==> src/rtl/alu_rr_arbiter.sv <==
// Two-client round-robin front end for a shared combinational ALU: latches the
// winner's operands, captures the ALU result one cycle later, pulses done.
module alu_rr_arbiter #(
  parameter int DW = 2,
  parameter int SW = 2,
  parameter int RW = 4
) (
  input  logic          clk,
  input  logic          rst,
  input  logic          req0,
  input  logic [DW-1:0] a0,
  input  logic [DW-1:0] b0,
  input  logic [SW-1:0] sel0,
  output logic          gnt0,
  output logic          done0,
  output logic [RW-1:0] y0,
  input  logic          req1,
  input  logic [DW-1:0] a1,
  input  logic [DW-1:0] b1,
  input  logic [SW-1:0] sel1,
  output logic          gnt1,
  output logic          done1,
  output logic [RW-1:0] y1,
  output logic [DW-1:0] alu_a,
  output logic [DW-1:0] alu_b,
  output logic [SW-1:0] alu_sel,
  input  logic [RW-1:0] alu_y,
  output logic          busy
);

  typedef enum logic [1:0] {IDLE, EXEC, DONE} state_e;

  state_e        state_q, state_d;
  logic          owner_q, owner_d;  // requester currently holding the ALU
  logic          last_q, last_d;    // requester served most recently
  logic [DW-1:0] alu_a_q, alu_a_d, alu_b_q, alu_b_d;
  logic [SW-1:0] alu_sel_q, alu_sel_d;
  logic [RW-1:0] y0_q, y0_d, y1_q, y1_d;

  always_comb begin
    state_d   = state_q;
    owner_d   = owner_q;
    last_d    = last_q;
    alu_a_d   = alu_a_q;
    alu_b_d   = alu_b_q;
    alu_sel_d = alu_sel_q;
    y0_d      = y0_q;
    y1_d      = y1_q;
    case (state_q)
      IDLE: begin
        if (req0 || req1) begin
          // Contention goes to whoever was not served last; a sole requester always wins.
          owner_d   = (req0 && req1) ? ~last_q : req1;
          alu_a_d   = owner_d ? a1   : a0;
          alu_b_d   = owner_d ? b1   : b0;
          alu_sel_d = owner_d ? sel1 : sel0;
          state_d   = EXEC;
        end
      end
      EXEC: begin
        if (owner_q) y1_d = alu_y;
        else         y0_d = alu_y;
        state_d = DONE;
      end
      DONE: begin
        last_d  = owner_q;
        state_d = IDLE;
      end
      default: state_d = IDLE;
    endcase
  end

  always_ff @(posedge clk) begin
    if (rst) begin
      state_q   <= IDLE;
      owner_q   <= 1'b0;
      last_q    <= 1'b1;
      alu_a_q   <= '0;
      alu_b_q   <= '0;
      alu_sel_q <= '0;
      y0_q      <= '0;
      y1_q      <= '0;
    end else begin
      state_q   <= state_d;
      owner_q   <= owner_d;
      last_q    <= last_d;
      alu_a_q   <= alu_a_d;
      alu_b_q   <= alu_b_d;
      alu_sel_q <= alu_sel_d;
      y0_q      <= y0_d;
      y1_q      <= y1_d;
    end
  end

  assign busy    = (state_q != IDLE);
  assign gnt0    = busy && !owner_q;
  assign gnt1    = busy &&  owner_q;
  assign done0   = (state_q == DONE) && !owner_q;
  assign done1   = (state_q == DONE) &&  owner_q;
  assign y0      = y0_q;
  assign y1      = y1_q;
  assign alu_a   = alu_a_q;
  assign alu_b   = alu_b_q;
  assign alu_sel = alu_sel_q;

endmodule

==> config.mk <==
export PLATFORM = ihp-sg13g2
export DESIGN_NAME = alu_rr_arbiter
export DESIGN_NICKNAME = d
export VERILOG_FILES = /design/src/rtl/alu_rr_arbiter.sv
export SDC_FILE = /design/constraint.sdc
export NUM_CORES = 1
export LEC_CHECK = 0
export ABC_AREA = 1
export BUFFER_PORTS_ARGS = -buffer_cell sg13g2_buf_2
export CAP_MARGIN = 20
export CORE_AREA = 20 20 83 86
export DETAILED_ROUTE_END_ITERATION = 6
export DIE_AREA = 0 0 103 106
export MAX_ROUTING_LAYER = Metal4
export PLACE_DENSITY = 0.74
export SKIP_LAST_GASP = 1
export SYNTH_ARGS = -nofsm -noshare
export SYNTH_HDL_FRONTEND = slang
export SYNTH_SLANG_ARGS = --single-unit
==> constraint.sdc <==
create_clock -name clk -period 1.3 [get_ports clk]
set_input_delay 0.13 -clock clk [delete_from_list [all_inputs] [get_ports clk]]
set_output_delay 0.13 -clock clk [all_outputs]
set_load 0.01 [all_outputs]
==> ihp-sg13g2_excerpts/config.mk <==
# Excerpt of ihp-sg13g2/config.mk
# The design's config.mk overrides what is set with ?=.
export DONT_USE_CELLS += \
sg13g2_lgcp_1 \
sg13g2_sighold \
sg13g2_slgcp_1 \
sg13g2_dfrbp_2
export IO_PLACER_V ?= Metal2
export IO_PLACER_H ?= Metal3
export CORE_MARGIN ?= 17.5
export PLACE_DENSITY ?= 0.65
export MIN_ROUTING_LAYER    ?= Metal2
export MAX_ROUTING_LAYER    ?= Metal5
==> ihp-sg13g2_excerpts/tech.lef <==
# Excerpt of ihp-sg13g2/lef/sg13g2_tech.lef
LAYER Metal1
  TYPE ROUTING ;
  DIRECTION HORIZONTAL ;
  PITCH 0.42 ;
  WIDTH 0.16 ;
END Metal1
LAYER Metal2
  TYPE ROUTING ;
  DIRECTION VERTICAL ;
  PITCH 0.48 ;
  WIDTH 0.20 ;
END Metal2
LAYER Metal3
  TYPE ROUTING ;
  DIRECTION HORIZONTAL ;
  PITCH 0.42 ;
  WIDTH 0.20 ;
END Metal3
LAYER Metal4
  TYPE ROUTING ;
  DIRECTION VERTICAL ;
  PITCH 0.48 ;
  WIDTH 0.20 ;
END Metal4
LAYER Metal5
  TYPE ROUTING ;
  DIRECTION HORIZONTAL ;
  PITCH 0.42 ;
  WIDTH 0.20 ;
END Metal5
# Excerpt of ihp-sg13g2/lef/sg13g2_stdcell.lef
SITE CoreSite
  CLASS CORE ;
  SIZE 0.48 BY 3.78 ;
END CoreSite
==> ihp-sg13g2_excerpts/setRC.tcl <==
# Excerpt of ihp-sg13g2/setRC.tcl
# kohm/um and pF/um, for estimates until the routed wires are extracted.
set_layer_rc -layer Metal2 -resistance 2.53519E-03 -capacitance 1.69121E-04
set_layer_rc -layer Metal3 -resistance 1.54329E-03 -capacitance 1.82832E-04
set_layer_rc -layer Metal4 -resistance 6.31424E-04 -capacitance 1.66454E-04
set_layer_rc -layer Metal5 -resistance 6.84051E-04 -capacitance 8.57431E-05
set_wire_rc -signal -resistance 2.07259E-03 -capacitance 1.73072E-04
set_wire_rc -clock -resistance 2.48603E-03 -capacitance 1.44812E-04
==> ihp-sg13g2_excerpts/cells.lib <==
/* Excerpt of the cell library that the flow read, with its values unchanged. Cells: for some kinds
   of gate, the type with the most instances after synthesis of run 1. Some cells of the worst setup
   path after layout of run 1 are included. Some of that path's arcs have their delay table, with
   only the index points near the path's slews and loads. Other cells, attributes and tables are
   omitted. */
/* ihp-sg13g2/lib/sg13g2_stdcell_typ_1p20V_25C.lib */
library (sg13g2_stdcell_typ_1p20V_25C) {
  delay_model : table_lookup;
  capacitive_load_unit (1,pf);
  leakage_power_unit : "1pW";
  time_unit : "1ns";
  voltage_unit : "1V";
  nom_temperature : 25;
  nom_voltage : 1.2;
  operating_conditions (sg13g2_stdcell_typ_1p20V_25C) {
    process : 1;
    temperature : 25;
    voltage : 1.2;
  }
  lu_table_template (TIMING_DELAY_7x7ds1) {
    variable_1 : input_net_transition;
    variable_2 : total_output_net_capacitance;
  }
  cell (sg13g2_dfrbpq_1) {
    area : 48.9888;
    cell_leakage_power : 510.516;
    pin (Q) {
      direction : "output";
      function : "IQ";
      max_capacitance : 0.3;
      timing () {
        related_pin : "CLK";
        timing_sense : non_unate;
        timing_type : rising_edge;
        cell_rise (TIMING_DELAY_7x7ds1) {
          index_1 ("0.0186, 0.0966");
          index_2 ("0.001, 0.0234, 0.039");
          values ( \
            "0.156312, 0.221556, 0.264872", \
            "0.193883, 0.259702, 0.303134" \
          );
        }
      }
    }
    pin (CLK) {
      direction : "input";
      capacitance : 0.00276968;
      rise_capacitance : 0.00296935;
      fall_capacitance : 0.00253673;
    }
    pin (D) {
      direction : "input";
      capacitance : 0.00141962;
      rise_capacitance : 0.00140953;
      fall_capacitance : 0.00142972;
    }
    pin (RESET_B) {
      direction : "input";
      capacitance : 0.00508666;
      rise_capacitance : 0.00509659;
      fall_capacitance : 0.00507838;
    }
    ff (IQ,IQN) {
      clear : "RESET_B'";
      clocked_on : "CLK";
      next_state : "D";
    }
  }
  cell (sg13g2_inv_1) {
    area : 5.4432;
    cell_leakage_power : 63.0032;
    pin (Y) {
      direction : "output";
      function : "!(A)";
      max_capacitance : 0.3;
    }
    pin (A) {
      direction : "input";
      capacitance : 0.00286745;
      rise_capacitance : 0.0029192;
      fall_capacitance : 0.00281571;
    }
  }
  cell (sg13g2_inv_2) {
    area : 7.2576;
    pin (Y) {
      direction : "output";
      function : "!(A)";
      max_capacitance : 0.6;
      timing () {
        related_pin : "A";
        timing_sense : negative_unate;
        timing_type : combinational;
        cell_rise (TIMING_DELAY_7x7ds1) {
          index_1 ("0.0966, 0.174, 0.3294");
          index_2 ("0.001, 0.0468");
          values ( \
            "0.0336635, 0.126716", \
            "0.0413265, 0.160105", \
            "0.0504743, 0.212087" \
          );
        }
      }
    }
    pin (A) {
      direction : "input";
      capacitance : 0.00567488;
      rise_capacitance : 0.0057764;
      fall_capacitance : 0.00557335;
    }
  }
  cell (sg13g2_nand2_1) {
    area : 7.2576;
    cell_leakage_power : 81.2456;
    pin (Y) {
      direction : "output";
      function : "!(A*B)";
      max_capacitance : 0.3;
    }
    pin (A) {
      direction : "input";
      capacitance : 0.00288593;
      rise_capacitance : 0.00292764;
      fall_capacitance : 0.00284422;
    }
    pin (B) {
      direction : "input";
      capacitance : 0.00297812;
      rise_capacitance : 0.00309603;
      fall_capacitance : 0.0028602;
    }
  }
  cell (sg13g2_nand3_1) {
    area : 9.072;
    pin (Y) {
      direction : "output";
      function : "!(A*B*C)";
      max_capacitance : 0.3;
      timing () {
        related_pin : "C";
        timing_sense : negative_unate;
        timing_type : combinational;
        cell_fall (TIMING_DELAY_7x7ds1) {
          index_1 ("0.0966, 0.174");
          index_2 ("0.001, 0.0234, 0.039");
          values ( \
            "0.0828929, 0.223763, 0.317191", \
            "0.099889, 0.250183, 0.344842" \
          );
        }
      }
    }
    pin (A) {
      direction : "input";
      capacitance : 0.00287977;
      rise_capacitance : 0.00291574;
      fall_capacitance : 0.0028438;
    }
    pin (B) {
      direction : "input";
      capacitance : 0.00300949;
      rise_capacitance : 0.00311491;
      fall_capacitance : 0.00290407;
    }
    pin (C) {
      direction : "input";
      capacitance : 0.00297917;
      rise_capacitance : 0.00310025;
      fall_capacitance : 0.00285809;
    }
  }
  cell (sg13g2_nor2_1) {
    area : 7.2576;
    cell_leakage_power : 82.9235;
    pin (Y) {
      direction : "output";
      function : "!(A+B)";
      max_capacitance : 0.3;
      timing () {
        related_pin : "B";
        timing_sense : negative_unate;
        timing_type : combinational;
        cell_fall (TIMING_DELAY_7x7ds1) {
          index_1 ("0.0186, 0.0966");
          index_2 ("0.001, 0.0234, 0.039");
          values ( \
            "0.0219387, 0.0737406, 0.108211", \
            "0.0431965, 0.119781, 0.157191" \
          );
        }
      }
    }
    pin (A) {
      direction : "input";
      capacitance : 0.00304068;
      rise_capacitance : 0.00301218;
      fall_capacitance : 0.00306918;
    }
    pin (B) {
      direction : "input";
      capacitance : 0.00291906;
      rise_capacitance : 0.00299277;
      fall_capacitance : 0.00284534;
    }
  }
  cell (sg13g2_nor3_1) {
    area : 9.072;
    pin (Y) {
      direction : "output";
      function : "!(A+B+C)";
      max_capacitance : 0.3;
      timing () {
        related_pin : "C";
        timing_sense : negative_unate;
        timing_type : combinational;
        cell_rise (TIMING_DELAY_7x7ds1) {
          index_1 ("0.0186, 0.0966");
          index_2 ("0.001, 0.0234");
          values ( \
            "0.05497, 0.255903", \
            "0.079928, 0.28532" \
          );
        }
      }
    }
    pin (A) {
      direction : "input";
      capacitance : 0.00301098;
      rise_capacitance : 0.00297013;
      fall_capacitance : 0.00305182;
    }
    pin (B) {
      direction : "input";
      capacitance : 0.00302226;
      rise_capacitance : 0.00301265;
      fall_capacitance : 0.00303188;
    }
    pin (C) {
      direction : "input";
      capacitance : 0.00289876;
      rise_capacitance : 0.00297618;
      fall_capacitance : 0.00282134;
    }
  }
}
After elaboration in Yosys (flattened, before gate mapping)
Index checks and enable logic that the tools add are counted.
- bits in registers: 18
- input port bits: 20
- output and inout bits: 19
- logic and storage cells: 31
- eq/ne operators: 3
- muxes and demuxes: 6
- bitwise gates (word level): 2
- reduce and logical (&&, ||, !) cells: 12
- operator list (kind ; count):
    $mux 2 ; 4
    $reduce_and 2->1 ; 3
    $logic_and 1x1->1 ; 5
    $pmux 2 s2 ; 1
    $eq 2x1->1 const B ; 1
    $eq 2x2->1 const B ; 1
    $logic_not 2->1 ; 1
    $ne 2x2->1 const B ; 1
    $not 1->1 ; 2
    $reduce_bool 2->1 ; 1
    $logic_not 1->1 ; 1
    $logic_or 1x1->1 ; 1
    $mux 1 ; 1

Depth between registers and ports, before layout
Gate-level depths: netlist of run 1.
- word-level depth: 3
- gate-level depth with buffers: 6
- gate-level depth less buffers: 6

Worst setup path after synthesis of run 1
Ideal clock, no wire load.
- kind: register to register
- start: register state_q[1]
- end: register alu_a_q[0], in the netlist alu_a[0]
- setup time: 117 ps
- arrival: 609 ps
- data required time: 1183 ps
- slack: 573 ps
- stages on the path, launching flop included: 7
- path buffers: 0
- period minus slack after synthesis: 727 ps
- path through: dfrbpq_1 nor2_2 inv_2 nor2_2 nand2_1 nor2b_1 nor2_1
- longest elaborated chain between the ends: 2
- RTL lines (what ; RTL line ; source):
    start: declaration ; 33 ; state_e state_q, state_d;
    start signal: assignment ; 84 ; state_q <= state_d;
    $logic_not 2->1 ; 49 ; case (state_q)
    $reduce_and 2->1 (no source line) ; n/a ;
    end signal: assignment ; 87 ; alu_a_q <= alu_a_d;
    end: declaration ; 36 ; logic [DW-1:0] alu_a_q, alu_a_d, alu_b_q, alu_b_d;
Every way passes these cells.
A chain may end at the register's enable or synchronous reset.

Worst setup path after layout of run 1
- start: register owner_q
- end: register y1_q[3], in the netlist y1[3]
- longest elaborated chain between the ends: 1
- RTL lines (what ; RTL line ; source):
    start: declaration ; 34 ; logic owner_q, owner_d;
    start signal: assignment ; 85 ; owner_q <= owner_d;
    $reduce_and 2->1 (no source line) ; n/a ;
    end signal: assignment ; 91 ; y1_q <= y1_d;
    end: declaration ; 38 ; logic [RW-1:0] y0_q, y0_d, y1_q, y1_d;
Every way passes these cells.

The excerpt's cells in the synthesized netlist of run 1
- cells by type (cell ; count ; area of all instances (µm²)):
    nor2_1 ; 27 ; 196.0
    nand2_1 ; 25 ; 181.4
    dfrbpq_1 ; 18 ; 881.8
    nor3_1 ; 11 ; 99.8
    inv_1 ; 11 ; 59.9
    nand3_1 ; 9 ; 81.6
    inv_2 ; 3 ; 21.8
    types not in the excerpt (9) ; 17 ; 177.8
    all cells ; 121 ; 1700.1

Slew, load and delay along the final worst setup path of run 1
Extracted parasitics: loads include the wires, and delays are computed at the effective capacitance, not at the whole load.
- kind: register to register
- launch clock arrival: 0.1874 ns
- arcs (cell ; arc ; edge in and out ; input wire delay (ns) ; input transition (ns) ; fanout ; load (pF) ; arc delay (ns)):
    dfrbpq_1 ; CLK -> Q ; rise -> rise ; 0.0000 ; 0.0568 ; 7 ; 0.0327 ; 0.2658
    nand3_1 ; C -> Y ; rise -> fall ; 0.0003 ; 0.1381 ; 5 ; 0.0220 ; 0.2284
    inv_2 ; A -> Y ; fall -> rise ; 0.0003 ; 0.2036 ; 4 ; 0.0162 ; 0.0850
    nor2_1 ; B -> Y ; rise -> fall ; 0.0002 ; 0.0691 ; 1 ; 0.0048 ; 0.0472
    nor3_1 ; C -> Y ; fall -> rise ; 0.0001 ; 0.0310 ; 1 ; 0.0051 ; 0.0962
- arrival: 0.9111 ns
- data required time: 1.3486 ns
- slack: 0.4375 ns

==> reports/qor.csv, run 1 <==
metric;value;unit
gp_congestion;0.717;
synth_flop_cell;dfrbpq_1;
avgSynthCellArea;14.1;sq um
synthMostInstantiatedCell;nor2_1;
worstPathMaxFanout;7;
setup_viol;0;
htreeDepth;2;
clock-sinks;18;
drt.antenna.violating_nets;0;
synth_cells;121;
hold_end;state_q[0];
min_from;rst;
yosys_warnings;1;
syn_area;1700;sq um
grt_pass1_wl;5670;um
taps;0;
grt-ovfl-total;0;
grt_setup_unrepaired;no;
wl;3530;um
grt_usage;6.85;%
min_path_type;in2reg;
fp.coreArea;3770;sq um
io_buffer_count;38;
areaGrowthSynthToFinish;29.3;%
dpl_cell_area;2140;sq um
postCtsSetupBuffers;0;
max_freq;1.16;GHz
critPathRequiredTime;1.35;ns
finalCritPeriodShare;66.3;%
pwr_density_cell;545;nW/um^2
r2r_setup_slack;0.44;ns
row_count;16;
ioPinCount;39;
ys_seq_elements;18;
ir_drop;0.00296;V
design_area;2200;sq um
criticalPathCategory;reg2reg;
whs;0.0961;ns
nets;202;
timing.rr.end;y1[3];
grt_max_degree;9;
die_h;106;um
ys_types;16;
drv_fanout;0;
tns;0;ns
path_clk_slew;0.06;ns
status;finished clean;
reg2reg_from;owner_q;
yosysTopAreaCellShare;51.9;%
dieArea;10900;sq um
slew_headroom;85.2;%
p_leak;105;nW
instances_no_fill;182;
antenna_found_initial;0;
grt_pass1_vias;924;
n_antenna_cell;0;
dieWidth;103;um
end_kind;flop;
synth.top_cells.by_area;dfrbpq_1, nor2_1, nand2_1;
vias;850;
cts_tree;built;
ctsHoldBuffers;0;
tightest_slew;0.370;ns
cts_buffers;5;
worstPathArrival;0.91;ns
insertion_delay;0.19;ns
start_kind;flop;
cts_buffer_depth;2;
drv_cap;0;
wl_per_cell;19.4;um
post_cts_resized;0;
drc;0;
layout-drive-gt1-share;27.5;%
drt-initial-drc-count;24;
initial_core_util;45.0;%
ys_seq_area_share;51.9;%
slew_violations;0;
min_delay_path_depth;2;
total_power;1.20;mW
place_hpwl;2940;um
synth_common_cells;nor2_1, nand2_1, dfrbpq_1, inv_1, nor3_1;
skew;0.00340;ns
root_buffer;buf_2;
post-place-cells;175;
drtPass1Iterations;4;
reg2reg_depth;4;
period_needed;0.862;ns
critPathLaunch;owner_q;
final-hold-violation-count;0;
viasPerCell;4.67;
synth_area_leader_cell;dfrbpq_1;
## area by class of cell
cell class | count | area [sq um]
Multi-Input combinational cell | 85 | 689
Sequential cell | 18 | 882
Inverter | 14 | 81.6
Clock buffer | 5 | 45.4
Fill cell | 233 | 1570
Clock inverter | 2 | 10.9
Tie cell | 18 | 131
Timing Repair Buffer | 40 | 359
## sequential cells by signal, summed over array words and instances (netlist names)
name / flops
last_q: 1
y0: 4
alu_sel: 2
alu_b: 2
alu_a: 2
owner_q: 1
state_q: 2
y1: 4
## metal layers
layer | GRT usage [%] | vias to the layer above | wire length (um)
Metal5 | - | - | 0
Metal1 | - | 491 | -
Metal2 | 12.1 | 346 | 1800
Metal3 | 8.00 | 13 | 1690
Metal4 | 0 | 0 | 35
## through the flow
step	util, %	worst slack, ns
3_5_place_dp	56.8	0.431
2_1_floorplan	-	0.573
4_1_cts	58.3	0.424
5_1_grt	58.3	0.303
3_3_place_gp	56.8	0.450
6_report	58.3	0.438
## critical path: stages (launching register included)
cell and delay (ns):
dfrbpq_1 0.27, nand3_1 0.23, inv_2 0.08, nor2_1 0.05, nor3_1 0.10
## worst max path at each step
| stage | cells after the start | slack [ns] | to |
|---|---|---|---|
| floorplan | 6 | 0.57 | alu_a[0] |
| global placement | 5 | 0.45 | owner_q |
| detailed placement | 5 | 0.43 | owner_q |
| CTS | 4 | 0.42 | done1 |
| global route | 5 | 0.30 | alu_a[0] |
| finish | 4 | 0.44 | y1[3] |
## cell usage in the layout, fill, tap and decap left out, drive strengths merged
| master | instances |
|---|---|
| nand3 | 9 |
| nor2b | 7 |
| inv | 16 |
| nor3 | 12 |
| nor2 | 29 |
| nand2 | 26 |
| buf | 45 |
| tiehi | 18 |
| dfrbpq | 18 |
| o21ai | 2 |
## power breakdown
group	switching (mW)	internal, mW	total, mW
combinational	0.100	0.0795	0.180
sequential	0.0195	0.800	0.820
clock	0.119	0.0809	0.200
## logic make-up after synthesis
logic type             after synthesis  share of synthesized area [%]
AO/OA/AOI/OAI                        2                           1.07
other                                1                          0.427
flip-flops                          18                           51.9
AND/OR/NAND/NOR                     83                           39.5
buffers and inverters               17                           7.15
(Power assumes the default switching activity.)
==> run 2, diff against run 1 <==
==> constraint.sdc (replaced) <==
create_clock -name clk -period 0.8 [get_ports clk]
set_input_delay 0.08 -clock clk [delete_from_list [all_inputs] [get_ports clk]]
set_output_delay 0.08 -clock clk [all_outputs]
set_load 0.01 [all_outputs]
==> reports/qor.csv, run 2 (synthesized netlist as in run 1, its figures left out) <==
metric;value;unit;change
ir_drop;0.00950;V;was 0.00296 V
root_buffer;buf_2;;unchanged
drt-initial-drc-count;89;;was 24
fp.coreArea;3770;sq um;unchanged
total_power;2.04;mW;was 1.20 mW
grt_setup_unrepaired;yes;;was no
reg2reg_from;state_q[1];;was owner_q
n_antenna_cell;0;;unchanged
insertion_delay;0.20;ns;was 0.19 ns
cts_buffers;5;;unchanged
wl;3920;um;was 3530 um
whs;0.0435;ns;was 0.0961 ns
layout_common_cells;buf_2, nor2_1, nand2_1, tiehi;;was buf_2, nor2_1, nand2_1, dfrbpq_1, tiehi
areaGrowthSynthToFinish;43.5;%;was 29.3%
wl_per_cell;19.6;um;was 19.4 um
place_hpwl;2960;um;was 2940 um
setup_viol;5;;was 0
status;finished with violations;;was finished clean
worstPathArrival;0.90;ns;was 0.91 ns
tightest_slew;0.208;ns;was 0.370 ns
grt_pass1_vias;1004;;was 924
period_needed;0.828;ns;was 0.862 ns
grt_pass1_wl;6200;um;was 5670 um
final-hold-violation-count;0;;unchanged
pwr_density_cell;834;nW/um^2;was 545 nW/um^2
viasPerCell;4.82;;was 4.67
critPathRequiredTime;0.87;ns;was 1.35 ns
cts_tree;built;;unchanged
hold_end;state_q[0];;unchanged
ioPinCount;39;;unchanged
drc;0;;unchanged
path_clk_slew;0.06;ns;about the same
row_count;16;;unchanged
clock-sinks;18;;unchanged
htreeDepth;2;;unchanged
worstPathMaxFanout;5;;was 7
grt_max_degree;9;;unchanged
io_buffer_count;38;;unchanged
layout-drive-gt1-share;36.0;%;was 27.5%
ctsHoldBuffers;0;;unchanged
timing.rr.end;y0[1];;was y1[3]
slew_violations;0;;unchanged
dieWidth;103;um;unchanged
drv_cap;0;;unchanged
antenna_found_initial;0;;unchanged
grt_usage;7.57;%;was 6.85%
nets;220;;was 202
gp_congestion;0.706;;was 0.717
cts_buffer_depth;2;;unchanged
start_kind;flop;;unchanged
r2r_setup_slack;-0.03;ns;was 0.44 ns
grt-ovfl-total;0;;unchanged
pre_cts_ws;-0.0203;ns;was 0.431 ns
setup_slack;-0.0282;ns;was 0.438 ns
taps;0;;unchanged
initial_core_util;45.0;%;unchanged
violations;negative setup slack;;
vias;964;;was 850
dieArea;10900;sq um;unchanged
drt.antenna.violating_nets;0;;unchanged
finalCritPeriodShare;104;%;was 66.3%
die_h;106;um;unchanged
max_freq;1.21;GHz;was 1.16 GHz
end_kind;flop;;unchanged
min_from;rst;;unchanged
min_delay_path_depth;2;;unchanged
drtPass1Iterations;4;;unchanged
p_leak;92.7;nW;was 105 nW
slew_headroom;91.7;%;was 85.2%
skew;0.0100;ns;was 0.00340 ns
drv_fanout;0;;unchanged
final_common_cell;buf_2;;unchanged
criticalPathCategory;reg2reg;;unchanged
reg2reg_depth;5;;was 4
min_path_type;in2reg;;unchanged
-- run 2: worst max-delay path by stage --
stage          startpoint       end  slack, ns
2_1_floorplan  state_q[1]  alu_a[0]       0.07
3_3_place_gp   state_q[0]     y0[0]      0.006
3_5_place_dp   state_q[0]     y0[0]      -0.02
4_1_cts        state_q[1]     y0[2]     -0.004
5_1_grt           owner_q     y0[2]      -0.08
6_report       state_q[1]     y0[1]      -0.03
-- run 2: routing by layer --
| metal | track usage, % | vias up | wire [um] |
|---|---|---|---|
| Metal1 | - | 526 | - |
| Metal2 | 14.0 | 421 | 2060 |
| Metal3 | 8.39 | 17 | 1790 |
| Metal4 | 0 | 0 | 66 |
| Metal5 | - | - | 0 |
-- run 2: what timing repair did --
item                       in CTS  in global routing
setup endpoints to repair      12                 19
hold endpoints to repair        0                  0
resized for setup              10                 11
setup buffers                   8                  5
pin swaps                       4                 11
-- run 2: area by class of cell --
| cell class | instances | area [sq um] |
|---|---|---|
| fill | 220 | 1330 |
| sequential | 18 | 887 |
| multi-input combinational | 85 | 748 |
| timing repair buffer | 58 | 533 |
| tie | 18 | 131 |
| inverter | 14 | 85.3 |
| clock buffer | 5 | 45.4 |
| clock inverter | 2 | 10.9 |
-- run 2: stage by stage --
step	instances	util [%]	area [sq um]	setup TNS [ns]
after CTS	195	62.1	2340	-0.0125
after floorplan	138	-	1820	0
after global routing	200	64.7	2440	-1.11
final	200	64.7	2440	-0.0872
after detailed placement	180	58.2	2200	-0.0756
after global placement	180	58.2	2200	0
-- run 2: worst max-delay path, stage by stage (launching register included) --
cell	delay [ns]
dfrbpq_2	0.21
buf_1	0.08
nor3_2	0.20
inv_2	0.10
nor2_1	0.07
nor3_1	0.04
-- run 2: where the power goes --
group | internal [mW] | switching, mW | total [mW]
clock | 0.132 | 0.200 | 0.332
sequential | 1.30 | 0.0289 | 1.33
combinational | 0.177 | 0.195 | 0.371
total | 1.61 | 0.424 | 2.04
==> run 3, diff against run 2 <==
--- a/config.mk
+++ b/config.mk
@@ -6,13 +6,14 @@
 export NUM_CORES = 1
 export LEC_CHECK = 0
 export ABC_AREA = 1
-export BUFFER_PORTS_ARGS = -buffer_cell sg13g2_buf_2
 export CAP_MARGIN = 20
 export CORE_AREA = 20 20 83 86
+export CTS_CLUSTER_DIAMETER = 150
 export DETAILED_ROUTE_END_ITERATION = 6
 export DIE_AREA = 0 0 103 106
+export DONT_BUFFER_PORTS = 1
 export MAX_ROUTING_LAYER = Metal4
-export PLACE_DENSITY = 0.74
+export PLACE_DENSITY = 0.62
 export SKIP_LAST_GASP = 1
 export SYNTH_ARGS = -nofsm -noshare
 export SYNTH_HDL_FRONTEND = slang
==> reports/qor.csv, run 3 (synthesized netlist as in run 1, its figures left out) <==
metric;value;unit;change
setup_slack;-0.00140;ns;was -0.0282 ns
clock-sinks;18;;unchanged
criticalPathCategory;reg2out;;was reg2reg
row_count;16;;unchanged
wl;3470;um;was 3920 um
root_buffer;buf_2;;unchanged
min_path_type;in2reg;;unchanged
path_clk_slew;0.06;ns;about the same
dieArea;10900;sq um;unchanged
dr_wl_metal4;31;um;was 66 um
drt.antenna.violating_nets;0;;unchanged
grt_max_degree;12;;was 9
tightest_slew;0.183;ns;was 0.208 ns
insertion_delay;0.19;ns;was 0.20 ns
slew_headroom;92.7;%;was 91.7%
place_hpwl;2780;um;was 2960 um
grt_pass1_vias;826;;was 1004
wl_metal3;1580;um;was 1790 um
wl_metal2;1860;um;was 2060 um
drtPass1Iterations;4;;unchanged
ioPinCount;39;;unchanged
ir_drop;0.00523;V;was 0.00950 V
cts_buffer_depth;2;;unchanged
drv_fanout;0;;unchanged
pwr_density_cell;938;nW/um^2;was 834 nW/um^2
grt-ovfl-total;0;;unchanged
worstPathMaxFanout;4;;was 5
skew;0.00532;ns;was 0.0100 ns
tns;-0.00140;ns;was -0.0872 ns
vias;807;;was 964
period_needed;0.801;ns;was 0.828 ns
r2r_setup_slack;0.03;ns;was -0.03 ns
areaGrowthSynthToFinish;20.8;%;was 43.5%
dpl_cell_area;1840;sq um;was 2200 sq um
die_h;106;um;unchanged
initial_core_util;45.0;%;unchanged
fp.coreArea;3770;sq um;unchanged
nets;180;;was 220
htreeDepth;2;;unchanged
dieWidth;103;um;unchanged
viasPerCell;5.04;;was 4.82
grt_setup_unrepaired;yes;;unchanged
p_leak;115;nW;was 92.7 nW
grt_pass1_wl;5410;um;was 6200 um
taps;0;;unchanged
whs;0.0178;ns;was 0.0435 ns
design_area;2050;sq um;was 2440 sq um
io_buffer_count;0;;was 38
gp_congestion;0.681;;was 0.706
setup_viol;1;;was 5
cts_buffers;5;;unchanged
n_antenna_cell;0;;unchanged
layout-drive-gt1-share;17.5;%;was 36.0%
critPathRequiredTime;0.72;ns;was 0.87 ns
start_kind;flop;;unchanged
finalCritPeriodShare;100;%;was 104%
wl_per_cell;21.7;um;was 19.6 um
drv_cap;0;;unchanged
cts_tree;built;;unchanged
status;finished with violations;;unchanged
end_kind;output port;;was flop
worstPathArrival;0.72;ns;was 0.90 ns
drt-initial-drc-count;36;;was 89
final-hold-violation-count;0;;unchanged
layout_common_cells;nor2_1, nand2_1, tiehi, dfrbpq_1;;was buf_2, nor2_1, nand2_1, tiehi
grt_usage;6.66;%;was 7.57%
slew_violations;0;;unchanged
violations;negative setup slack;;unchanged
max_freq;1.25;GHz;was 1.21 GHz
total_power;1.93;mW;was 2.04 mW
drc;0;;unchanged
antenna_found_initial;0;;unchanged
## run 3: path summary, 6_finish.rpt
path,from,endpoint,cells after the start
setup reg to reg,state_q[0],y0[0],5
hold reg to reg,y1[1],y1[1],2
setup / recovery,owner_q,done1,3
hold / removal,alu_y[1],y0[1],2
## run 3: area by class of cell
class / instances / area (sq um)
fill: 219 / 1720
clock buffer: 5 / 45.4
multi-input combinational: 85 / 726
clock inverter: 2 / 10.9
inverter: 14 / 85.3
tie: 18 / 131
sequential: 18 / 887
timing repair buffer: 18 / 169
## run 3: worst max-delay path, cell delays in order (launching register included)
cell	delay (ns)
dfrbpq_2	0.22
buf_2	0.11
nand3_1	0.14
inv_2	0.06
## run 3: routing by layer
layer | vias up | track usage (%) | share of wire, %
Metal5 | - | - | 0
Metal4 | 0 | 0 | 0.89
Metal3 | 8 | 7.11 | 46
Metal2 | 351 | 12.7 | 54
Metal1 | 448 | - | -
## run 3: power breakdown
part	internal (mW)	switching (mW)	total [mW]
combinational	0.102	0.137	0.239
clock	0.132	0.200	0.332
sequential	1.30	0.0501	1.35
## run 3: timing repair
item / 4_1_cts / 5_1_grt
pin swaps: 1 / 5
hold buffers: 2 / 0
setup endpoints to repair: 13 / 19
gates resized for setup: 3 / 11
setup buffers: 3 / 4
endpoints found under the hold margin: 11 / 0
## run 3: metrics by stage
step	instances	setup WS, ns	utilization (%)
after floorplan	138	0.0733	-
after global placement	143	0.0184	48.8
after detailed placement	143	-0.00316	48.8
after CTS	155	-0.0229	52.3
after global routing	160	-0.0496	54.4
final	160	-0.00140	54.4
